**src/rtl/spi_tx_fifo.sv**
```systemverilog
// spi_tx_fifo: transmit-data FIFO feeding the SPI master/slave core.
// The host pushes words on a write port. The SPI core pulls one word per
// accepted request, and the word is returned one cycle after the request.
module spi_tx_fifo #(
    parameter int data_width_g = 8,
    parameter int depth_g      = 16
) (
    input  logic                         clk,
    input  logic                         rst,
    input  logic                         wr_en,
    input  logic [data_width_g-1:0]      wr_data,
    output logic                         full,
    output logic                         overflow,
    output logic [$clog2(depth_g):0]     used,
    input  logic                         fifo_req_data,
    output logic [data_width_g-1:0]      fifo_din,
    output logic                         fifo_din_valid,
    output logic                         fifo_empty,
    output logic                         underflow
);

    localparam int AW = $clog2(depth_g);
    localparam logic [AW:0]   DEPTH_CNT = (AW+1)'(depth_g);
    localparam logic [AW-1:0] PTR_ONE   = AW'(1);

    logic [data_width_g-1:0] r_mem [depth_g];
    logic [AW-1:0]           r_wr_ptr;
    logic [AW-1:0]           r_rd_ptr;
    logic [AW:0]             r_used;
    logic                    r_full;
    logic                    r_empty;
    logic [data_width_g-1:0] r_dout;
    logic                    r_dvalid;
    logic                    r_ovf;
    logic                    r_udf;

    logic                    w_wr_acc;
    logic                    w_rd_acc;
    logic [AW:0]             w_used_nxt;

    // Accept decisions use the registered (pre-edge) flags, so a read never
    // makes room for a write on the same edge and a write never bypasses to
    // a read on an empty FIFO.
    always_comb begin
        w_wr_acc   = wr_en & ~r_full;
        w_rd_acc   = fifo_req_data & ~r_empty;
        w_used_nxt = r_used + {{AW{1'b0}}, w_wr_acc} - {{AW{1'b0}}, w_rd_acc};
    end

    // Storage array; contents are deliberately left out of reset.
    always_ff @(posedge clk) begin
        if (w_wr_acc) begin
            r_mem[r_wr_ptr] <= wr_data;
        end
    end

    // Pointers, occupancy, flags, registered read word and status pulses.
    always_ff @(posedge clk or negedge rst) begin
        if (!rst) begin
            r_wr_ptr <= '0;
            r_rd_ptr <= '0;
            r_used   <= '0;
            r_full   <= 1'b0;
            r_empty  <= 1'b1;
            r_dout   <= '0;
            r_dvalid <= 1'b0;
            r_ovf    <= 1'b0;
            r_udf    <= 1'b0;
        end else begin
            if (w_wr_acc) begin
                r_wr_ptr <= r_wr_ptr + PTR_ONE;
            end
            if (w_rd_acc) begin
                r_rd_ptr <= r_rd_ptr + PTR_ONE;
                r_dout   <= r_mem[r_rd_ptr];
            end
            r_dvalid <= w_rd_acc;
            r_ovf    <= wr_en & r_full;
            r_udf    <= fifo_req_data & r_empty;
            r_used   <= w_used_nxt;
            r_empty  <= (w_used_nxt == '0);
            r_full   <= (w_used_nxt == DEPTH_CNT);
        end
    end

    assign full           = r_full;
    assign overflow       = r_ovf;
    assign used           = r_used;
    assign fifo_din       = r_dout;
    assign fifo_din_valid = r_dvalid;
    assign fifo_empty     = r_empty;
    assign underflow      = r_udf;

endmodule

```
**config.mk**
```make
export PLATFORM = ihp-sg13g2
export DESIGN_NAME = spi_tx_fifo
export DESIGN_NICKNAME = d
export VERILOG_FILES = /design/src/rtl/spi_tx_fifo.sv
export SDC_FILE = /design/constraint.sdc
export NUM_CORES = 1
export LEC_CHECK = 0
export BUFFER_PORTS_ARGS = -buffer_cell sg13g2_buf_2
export CAP_MARGIN = 30
export CORE_MARGIN = 25
export CORE_UTILIZATION = 55
export CTS_BUF_LIST = sg13g2_buf_16
export CTS_CLUSTER_SIZE = 5
export DETAILED_ROUTE_END_ITERATION = 7
export PLACE_DENSITY = 0.77
export SYNTH_ARGS = -nofsm -noshare
export SYNTH_HDL_FRONTEND = slang
export SYNTH_SLANG_ARGS = --single-unit
```
**constraint.sdc**
```tcl
create_clock -name clk -period 0.9 [get_ports clk]
set_input_delay 0.045 -clock clk [delete_from_list [all_inputs] [get_ports clk]]
set_output_delay 0.045 -clock clk [all_outputs]
set_load 0.01 [all_outputs]
```
==> results.sh, run 1 <==
export IMPL_finish_utilization_pct=77.1
export IMPL_finalHoldViolCount=0
export IMPL_crit_path_max_incr_delay_ns=0.19
export IMPL_grt_max_degree=17
export IMPL_avgSynthCellArea_um2=24.6
export IMPL_violations="max-fanout violations, negative setup slack"
export IMPL_final_setup_skew_ns=0.00478
export IMPL_yosysSeqAreaShare_pct=57.5
export IMPL_ant_nets=0
export IMPL_outcome="finished with violations"
export IMPL_cp_max_fo=8
export IMPL_netlist_area_mm2=0.0131
export IMPL_drive_gt1_share_pct=22.2
export IMPL_synthTopCellsByArea="dfrbpq_1 (57%), mux2_1 (21%), mux4_1 (6.4%), buf_4 (2.0%), nand2_1 (1.7%)"
export IMPL_maxSlewHeadroom_pct=91.2
export IMPL_core_mm2=0.0232
export IMPL_worstHoldStart="wr_data[4]"
export IMPL_fill_cells=756
export IMPL_top_layer="Metal4"
export IMPL_max_freq_ghz=0.931
export IMPL_rsz0062_at_grt="yes"
export IMPL_wl_um=24800
export IMPL_via_count=4809
export IMPL_viasPerCell=5.94
export IMPL_leakage_nw=531
export IMPL_clock_path_buffers=3
export IMPL_nWellTaps=0
export IMPL_antenna_found_initial=0
export IMPL_cts_sinks=154
export IMPL_max_cap_violations=0
export IMPL_grt_pass1_vias=5187
export IMPL_grt_use_total_pct=7.84
export IMPL_ys_types=31
export IMPL_cp_arrival_ns=1.23
export IMPL_place_hpwl_um=17000
export IMPL_drc=0
export IMPL_synth_seq_cells=154
export IMPL_vdd_drop_max_uv=14000
export IMPL_rows=40
export IMPL_netlist_area_leader_share_pct=57.5
export IMPL_io_pins=30
export IMPL_cts_made_buffers=49
export IMPL_root_buffer="buf_16"
export IMPL_critPathLaunchType="flop"
export IMPL_yosysWarnings=1
export IMPL_cp_cell_sequence="nor2b_2 > nand2_2 > buf_1 > nor3_2 > buf_8 > mux2_1"
export IMPL_fin_ws_ns=-0.174
export IMPL_die_area_mm2=0.0418
export IMPL_cts_tree="built"
export IMPL_synthCells=533
export IMPL_routed_wl_metal4_um=988
export IMPL_layout_min_cycle_time_ns=1.07
export IMPL_htreeDepth=5
export IMPL_r2r_end="r_mem[12][0]$_DFFE_PP_"
export IMPL_worstMarginPinSlew_ns=0.220
export IMPL_whs_path_depth=2
export IMPL_multi_input_area_mm2=0.00510
export IMPL_final_cell_mix="mux2_1 (153), dfrbpq_1 (151), tiehi (128)"
export IMPL_antennaDiodeCount=0
export IMPL_grt_pass1_wl_um=37300
export IMPL_routabilityCongestion=0.516
export IMPL_setup_viol=144
export IMPL_drv_fanout=1
export IMPL_drv_slew=0
export IMPL_drt_pass1_iter_count=4
export IMPL_crit_path_top_delay_cell="dfrbpq_2"
export IMPL_yosysTopAreaCell="dfrbpq_1"
export IMPL_crit_reg2reg_launch="full$_DFF_PN0_"
export IMPL_regArea_mm2=0.00755
export IMPL_hold_ws_ns=0.00819
export IMPL_fin_crit_sh_pct=119
export IMPL_crit_required_ns=1.06
export IMPL_die_width_um=204
export IMPL_wl_per_cell_um=30.6
export IMPL_r2r_slack_ns=-0.17
export IMPL_r2r_cells=6
export IMPL_crit_type="flop to flop"
export IMPL_mostFrequentLayoutCell="mux2_1"
export IMPL_hold_end="r_mem[9][4]$_DFFE_PP_"
export IMPL_power_total_mw=34.3
export IMPL_syn2layout_area_growth_pct=36.4
export IMPL_power_density_mw_per_mm2=1920
export IMPL_die_height_um=204
export IMPL_end_kind="flop"
export IMPL_hold_path_class="input pin to flop"
export IMPL_metal3_length_um=10400
export IMPL_gr_total_overflow=0
export IMPL_start_util_pct=56.5
export IMPL_cts_clk_slew_worst_paths_ns=0.02
export IMPL_clk_latency_ns=0.28
export IMPL_port_buffers=29
export IMPL_wl_metal2_um=13400
export IMPL_fin_nets=818
export IMPL_drt_iter0_drc=197
-- final cells by class --
cell class | count | share of cell area [%]
tie cells | 128 | 5.19
clock buffers | 49 | 12.4
flip-flops and latches | 154 | 42.2
multi-input cells | 319 | 28.5
repair buffers | 150 | 11.4
inverters | 4 | 0.152
clock inverters | 6 | 0.182
-- metrics by stage --
stage / std cells / area, µm² / worst slack (ns) / setup TNS [ns]
final: 810 / 17900 / -0.174 / -18.84
after global routing: 810 / 17900 / -0.234 / -26.09
after CTS: 801 / 17600 / -0.158 / -15.73
after detailed placement: 726 / 14900 / -0.224 / -17.20
after global placement: 726 / 14900 / -0.222 / -13.63
after floorplan: 660 / 14200 / -0.0705 / -5.22
-- Yosys cell counts, drive strengths merged --
master / count
o21ai: 2
and2: 2
nand2: 32
a22oi: 4
nor2b: 5
or3: 1
xnor2: 10
nand4: 7
nand3: 24
nand3b: 1
xor2: 1
a21o: 1
a21oi: 2
and4: 1
mux4: 22
nor4: 2
mux2: 153
tiehi: 1
dfrbpq: 154
inv: 4
nor2: 18
buf: 55
nand2b: 23
nor3: 8
-- repair_timing --
action / in CTS / in global routing
setup buffers: 11 / 10
cloned: 0 / 0
pin swaps: 16 / 17
hold buffers: 9 / 0
resized for setup: 38 / 24
hold endpoints to repair: 17 / 0
setup endpoints to repair: 146 / 148
-- layer usage --
layer,global-route usage [%],vias to the layer above
Metal3,11.9,112
Metal1,-,2455
Metal4,0.0842,0
Metal2,20.3,2242
Metal5,0,-
-- registers in the layout, indices dropped and copies added, names as in the netlist, 4 cells and up --
register / cells
fifo_din: 8
r_wr_ptr: 4
r_rd_ptr: 4
r_mem: 128
used: 5
-- where the power goes --
part / internal [mW] / switching [mW]
Clock: 7.89 / 2.77
Sequential: 13.6 / 1.38
Combinational: 5.49 / 3.14
Total: 27.0 / 7.30
-- how the worst max path moves through the flow --
stage | start | endpoint | slack, ns | depth (start not counted)
final | full$_DFF_PN0_ | r_mem[12][0]$_DFFE_PP_ | -0.17 | 6
after global placement | full$_DFF_PN0_ | r_mem[9][7]$_DFFE_PP_ | -0.22 | 6
after global routing | full$_DFF_PN0_ | r_mem[8][0]$_DFFE_PP_ | -0.23 | 5
after floorplan | full$_DFF_PN0_ | r_mem[3][0]$_DFFE_PP_ | -0.07 | 7
after CTS | full$_DFF_PN0_ | r_mem[12][0]$_DFFE_PP_ | -0.16 | 6
after detailed placement | full$_DFF_PN0_ | r_mem[8][7]$_DFFE_PP_ | -0.22 | 5
-- critical path: cells and delay by family (launching register included) --
| family | cells | cell delay (ns) |
|---|---|---|
| AND/OR/NAND/NOR | 3 | 0.37 |
| multiplexers | 1 | 0.17 |
| buffers and inverters | 2 | 0.22 |
| flip-flops | 1 | 0.19 |
-- logic make-up after synthesis --
kind of cell	synth area share, %
buffers and inverters	4.74
and+or+nand+nor	8.24
muxes	27.5
DFF	57.5
xor gates and xnor gates	1.22
other	0.0553
AOI/OAI and AO/OA	0.704
No activity file was read; power rests on OpenSTA's default activity.
==> run 2: changes to the inputs <==
==> constraint.sdc (replaced) <==
create_clock -name clk -period 0.9 [get_ports clk]
set_input_delay 0 -clock clk [delete_from_list [all_inputs] [get_ports clk]]
set_output_delay 0 -clock clk [all_outputs]
set_load 0.01 [all_outputs]
==> run 2 against run 1 <==
Clock skew fell by 0.0011 ns; sequential power barely moved; register-to-register slack got worse by 0.02 ns; critical path type unchanged; highest routed layer unchanged; final cell count fell by 0.62%; largest cell class unchanged; combinational power fell by 1%; the flow still finishes with violations (max-fanout violations, negative setup slack).
==> results.sh, run 2 (synthesis gave the netlist of run 1 again) <==
export IMPL_crit_required_ns=1.06
export IMPL_violations="max-fanout violations, negative setup slack"
export IMPL_grt_pass1_wl_um=38200
export IMPL_grt_max_degree=17
export IMPL_fin_crit_sh_pct=122
export IMPL_finalHoldViolCount=0
export IMPL_cp_num_cells=7
export IMPL_place_hpwl_um=17100
export IMPL_final_setup_skew_ns=0.00370
export IMPL_cts_sinks=154
export IMPL_die_area_mm2=0.0418
export IMPL_vdd_drop_max_uv=15900
export IMPL_root_buffer="buf_16"
export IMPL_cts_clk_slew_worst_paths_ns=0.02
export IMPL_dpl_cell_count=724
export IMPL_final_cells=805
export IMPL_maxSlewHeadroom_pct=90.9
export IMPL_die_width_um=204
export IMPL_outcome="finished with violations"
export IMPL_grt_pass1_vias=5215
export IMPL_cts_tree="built"
export IMPL_largest_reg_flops=128
export IMPL_cts_made_buffers=49
export IMPL_setup_viol=145
export IMPL_mostFrequentLayoutCell="mux2_1"
export IMPL_wl_per_cell_um=30.7
export IMPL_crit_path_top_delay_cell="dfrbpq_2"
export IMPL_critPathLaunchType="flop"
export IMPL_end_kind="flop"
export IMPL_max_freq_ghz=0.910
export IMPL_dpl_cell_area_mm2=0.0149
export IMPL_drt_pass1_iter_count=4
export IMPL_grt_use_total_pct=8.01
export IMPL_antennaDiodeCount=0
export IMPL_max_flop_register="r_mem"
export IMPL_rsz0062_at_grt="yes"
export IMPL_setup_tns_ns=-19.09
export IMPL_drv_slew=0
export IMPL_fin_nets=813
export IMPL_cpLargestDelayFamily="simple AND/OR/NAND/NOR gates"
export IMPL_die_height_um=204
export IMPL_cp_max_fo=8
export IMPL_crit_top_cell="nor2b_2"
export IMPL_crit_path_max_incr_delay_ns=0.18
export IMPL_viasPerCell=5.94
export IMPL_gr_total_overflow=0
export IMPL_cp_cell_sequence="nor2b_2 > nand3b_1 > buf_4 > buf_1 > nor2b_2 > buf_8 > mux2_1"
export IMPL_core_mm2=0.0232
export IMPL_layout_min_cycle_time_ns=1.10
export IMPL_power_density_mw_per_mm2=1920
export IMPL_r2r_slack_ns=-0.20
export IMPL_final_cell_mix="mux2_1 (153), dfrbpq_1 (151), tiehi (128)"
export IMPL_wl_um=24700
export IMPL_r2r_cells=7
export IMPL_drv_fanout=1
export IMPL_max_cap_violations=0
export IMPL_routabilityCongestion=0.526
export IMPL_leakage_nw=530
export IMPL_io_pins=30
export IMPL_fill_cells=796
export IMPL_crit_type="flop to flop"
export IMPL_syn2layout_area_growth_pct=35.6
export IMPL_clock_path_buffers=3
export IMPL_path_buf_inv=3
export IMPL_port_buffers=29
export IMPL_nWellTaps=0
export IMPL_pre_cts_ws_ns=-0.201
export IMPL_clk_latency_ns=0.28
export IMPL_drive_gt1_share_pct=21.0
export IMPL_rows=40
export IMPL_via_count=4785
export IMPL_ant_nets=0
export IMPL_antenna_found_initial=0
export IMPL_cp_arrival_ns=1.26
export IMPL_worstMarginPinSlew_ns=0.229
export IMPL_fin_ws_ns=-0.199
export IMPL_htreeDepth=5
export IMPL_drc=0
export IMPL_start_util_pct=56.5
export IMPL_drt_iter0_drc=237
export IMPL_hold_path_class="input pin to flop"
export IMPL_final_area_mm2=0.0178
export IMPL_whs_path_depth=3
==> run 2: tightest hold or removal path: cells and delay by family <==
| family | cells | cell delay (ns) |
|---|---|---|
| muxes | 1 | 0.13 |
| buffers and inverters | 2 | 0.21 |
==> run 2: report_power, final <==
part,switching [mW],internal [mW]
combinational,3.13,5.41
sequential,1.39,13.6
clock,2.78,7.89
==> run 2: worst paths after layout <==
kind,startpoint,end
max,full$_DFF_PN0_,r_mem[1][0]$_DFFE_PP_
min,wr_data[7],r_mem[2][7]$_DFFE_PP_
max reg2reg,full$_DFF_PN0_,r_mem[1][0]$_DFFE_PP_
min reg2reg,r_mem[11][5]$_DFFE_PP_,r_mem[11][5]$_DFFE_PP_
max in group asynchronous,rst,r_rd_ptr[0]$_DFFE_PN0P_
min in group asynchronous,rst,r_rd_ptr[1]$_DFFE_PN0P_
==> run 2: repair_timing <==
item                                   4_1_cts  5_1_grt
pin swaps                                   19       17
resized for setup                           34       14
endpoints found under the hold margin       22        0
setup buffers                                7       10
hold buffers                                10        0
setup endpoints to repair                  145      147
==> run 2: layer usage <==
layer / up-vias / track usage, % / wire [µm]
Metal1: 2440 / - / -
Metal2: 2259 / 21.0 / 13900
Metal3: 86 / 11.8 / 10200
Metal5: - / 0 / 0
Metal4: 0 / 0.179 / 602
==> run 2: per-stage QoR <==
step / hold WS (ns) / util (%) / power (mW)
2_1_floorplan: 0.0865 / - / 20.3
3_3_place_gp: 0.168 / 64.0 / 22.3
3_5_place_dp: 0.172 / 64.0 / 22.6
4_1_cts: 0.0739 / 75.9 / 34.1
5_1_grt: 0.0745 / 76.6 / 35.4
6_report: 0.0951 / 76.6 / 34.2
==> run 2: cell type report <==
cell class | count | area (µm²) | share of cell area [%]
repair buffers | 145 | 1990 | 11.2
clock buffers | 49 | 2220 | 12.5
inverters | 4 | 27.2 | 0.153
clock inverters | 6 | 32.7 | 0.184
flip-flops and latches | 154 | 7550 | 42.4
tie cells | 128 | 929 | 5.22
multi-input cells | 319 | 5040 | 28.3
==> run 3: changes to the inputs <==
--- a/config.mk
+++ b/config.mk
@@ -7,12 +7,13 @@
 export LEC_CHECK = 0
 export BUFFER_PORTS_ARGS = -buffer_cell sg13g2_buf_2
 export CAP_MARGIN = 30
+export CORE_ASPECT_RATIO = 0.9
 export CORE_MARGIN = 25
-export CORE_UTILIZATION = 55
+export CORE_UTILIZATION = 60
 export CTS_BUF_LIST = sg13g2_buf_16
 export CTS_CLUSTER_SIZE = 5
 export DETAILED_ROUTE_END_ITERATION = 7
-export PLACE_DENSITY = 0.77
+export PLACE_DENSITY = 0.8
 export SYNTH_ARGS = -nofsm -noshare
 export SYNTH_HDL_FRONTEND = slang
 export SYNTH_SLANG_ARGS = --single-unit
==> constraint.sdc (replaced) <==
create_clock -name clk -period 1.2 [get_ports clk]
set_input_delay 0 -clock clk [delete_from_list [all_inputs] [get_ports clk]]
set_output_delay 0 -clock clk [all_outputs]
set_load 0.01 [all_outputs]
==> run 3 against run 2 <==
First-iteration DRC count is 13% higher; non-clock buffer count is 36 lower; die area down 6.3%; final cell count shrank 4.5%; critical endpoint is now r_mem[8][6]$_DFFE_PP_; clock power decreased by 25%; the flow finishes with violations (max-fanout violations); total power is 28% lower; sequential share of layout area is 2.4 points higher; sequential power down 25%; routed wire length decreased by 2.6%; maximum frequency fell by 7.5%.
==> results.sh, run 3 (synthesis gave the netlist of run 1 again) <==
export IMPL_outcome="finished with violations"
export IMPL_violations="max-fanout violations"
export IMPL_crit_required_ns=1.36
export IMPL_grt_use_total_pct=8.30
export IMPL_power_density_mw_per_mm2=1460
export IMPL_swShare_pct=21.1
export IMPL_cts_tree="built"
export IMPL_top_layer="Metal4"
export IMPL_gr_total_overflow=0
export IMPL_wl_per_cell_um=31.3
export IMPL_start_util_pct=62.2
export IMPL_rows=36
export IMPL_setup_viol=0
export IMPL_routabilityCongestion=0.500
export IMPL_cts_clk_slew_worst_paths_ns=0.02
export IMPL_max_flop_register="r_mem"
export IMPL_drt_pass1_iter_count=4
export IMPL_ant_nets=0
export IMPL_power_frac_comb_pct=21.8
export IMPL_drv_slew=0
export IMPL_dpl_cell_count=703
export IMPL_fin_nets=777
export IMPL_io_pins=30
export IMPL_cts_sinks=154
export IMPL_wl_metal2_um=13600
export IMPL_die_height_um=190
export IMPL_drt_iter0_drc=268
export IMPL_final_cell_mix="mux2_1 (153), dfrbpq_1 (153), tiehi (128)"
export IMPL_wl_um=24100
export IMPL_grt_pass1_vias=5010
export IMPL_drive_gt1_share_pct=15.5
export IMPL_hold_path_class="input pin to flop"
export IMPL_vdd_drop_max_uv=16300
export IMPL_port_buffers=29
export IMPL_p_int_mw=19.5
export IMPL_fin_crit_sh_pct=99.0
export IMPL_antenna_found_initial=0
export IMPL_final_cells=769
export IMPL_final_area_mm2=0.0168
export IMPL_maxSlewHeadroom_pct=87.5
export IMPL_pre_cts_ws_ns=-0.0115
export IMPL_core_mm2=0.0211
export IMPL_max_freq_ghz=0.842
export IMPL_cts_made_buffers=49
export IMPL_nWellTaps=0
export IMPL_cp_max_fo=6
export IMPL_via_count=4612
export IMPL_grt_pass1_wl_um=36700
export IMPL_r2r_slack_ns=0.01
export IMPL_finalHoldViolCount=0
export IMPL_htreeDepth=5
export IMPL_fin_ws_ns=0.0117
export IMPL_power_total_mw=24.7
export IMPL_clock_path_buffers=3
export IMPL_fill_cells=681
export IMPL_antennaDiodeCount=0
export IMPL_cp_cell_sequence="nor2b_2 > nand2_2 > nor3_1 > buf_4 > mux2_1"
export IMPL_crit_path_max_incr_delay_ns=0.23
export IMPL_power_frac_seq_pct=45.6
export IMPL_drc=0
export IMPL_largest_reg_flops=128
export IMPL_cp_arrival_ns=1.35
export IMPL_syn2layout_area_growth_pct=28.4
export IMPL_leakage_nw=438
export IMPL_rsz0062_at_grt="yes"
export IMPL_dpl_cell_area_mm2=0.0144
export IMPL_power_switching_mw=5.21
export IMPL_place_hpwl_um=16500
export IMPL_layout_min_cycle_time_ns=1.19
export IMPL_clk_latency_ns=0.29
export IMPL_worstMarginPinSlew_ns=0.314
export IMPL_root_buffer="buf_16"
export IMPL_drv_fanout=1
export IMPL_max_cap_violations=0
export IMPL_metal3_length_um=10000
export IMPL_viasPerCell=6.00
export IMPL_crit_path_top_delay_cell="nor3_1"
export IMPL_critPathLaunchType="flop"
export IMPL_routed_wl_metal4_um=474
export IMPL_crit_type="flop to flop"
export IMPL_die_area_mm2=0.0392
export IMPL_clkPwrFrac_pct=32.5
export IMPL_grt_max_degree=17
export IMPL_final_setup_skew_ns=0.00622
export IMPL_end_kind="flop"
export IMPL_die_width_um=206
## run 3: cell count changes in the layout (fill, tap and decap cells not counted), sizes merged
cell         change
buf             -34
dlygate4sd3      -2
## run 3: per-stage QoR
stage                     hold slack, ns  TNS (ns)  util (%)
after detailed placement           0.175   -0.0249      68.2
after floorplan                   0.0865         0         -
after global routing              0.0837     -1.17      79.9
after global placement             0.167         0      68.2
final                              0.104         0      79.9
after CTS                         0.0646         0      79.5
## run 3: per-layer routing
metal   global-route usage (%)  vias to the layer above
Metal2                    21.3                     2167
Metal4                  0.0674                        0
Metal1                       -                     2366
Metal3                    12.7                       79
Metal5                       0                        -
## run 3: power by group through the flow
stage | sequential, mW | clock (mW) | combinational (mW)
2_1_floorplan | 10.8 | 0 | 4.28
3_3_place_gp | 11.2 | 0 | 5.04
3_5_place_dp | 11.3 | 0 | 5.17
4_1_cts | 11.2 | 8.04 | 5.29
5_1_grt | 11.4 | 8.28 | 5.78
6_report | 11.3 | 8.03 | 5.38
## run 3: path summary, 6_finish.rpt
check	start	endpoint	cells after the start
hold reg to reg	fifo_empty$_DFF_PN1_	underflow$_DFF_PN0_	1
setup reg to reg	full$_DFF_PN0_	r_mem[8][6]$_DFFE_PP_	5
hold / removal	wr_data[7]	r_mem[10][7]$_DFFE_PP_	3
max in group asynchronous	rst	full$_DFF_PN0_	4
setup / recovery	full$_DFF_PN0_	r_mem[8][6]$_DFFE_PP_	5
min in group asynchronous	rst	r_wr_ptr[0]$_DFFE_PN0P_	2
## run 3: timing repair
item / CTS / global route
resized for setup: 1 / 7
setup buffers: 0 / 3
hold endpoints to repair: 20 / 0
pin swaps: 0 / 3
hold buffers: 8 / 0
setup endpoints to repair: 4 / 108
## run 3: area by class of cell
| cell class | count | area [µm²] | area share (%) |
|---|---|---|---|
| Clock inverter | 6 | 32.7 | 0.194 |
| Tie cell | 128 | 929 | 5.51 |
| Sequential cell | 154 | 7550 | 44.8 |
| Timing Repair Buffer | 109 | 1140 | 6.75 |
| Inverter | 4 | 23.6 | 0.140 |
| Multi-Input combinational cell | 319 | 4960 | 29.4 |
| Clock buffer | 49 | 2220 | 13.2 |
## run 3: critical path: cells and delay by family (launching register included)
| family | cells | cell delay, ns |
|---|---|---|
| mux | 1 | 0.18 |
| buf+inv | 1 | 0.20 |
| flops | 1 | 0.20 |
| simple gates | 3 | 0.48 |
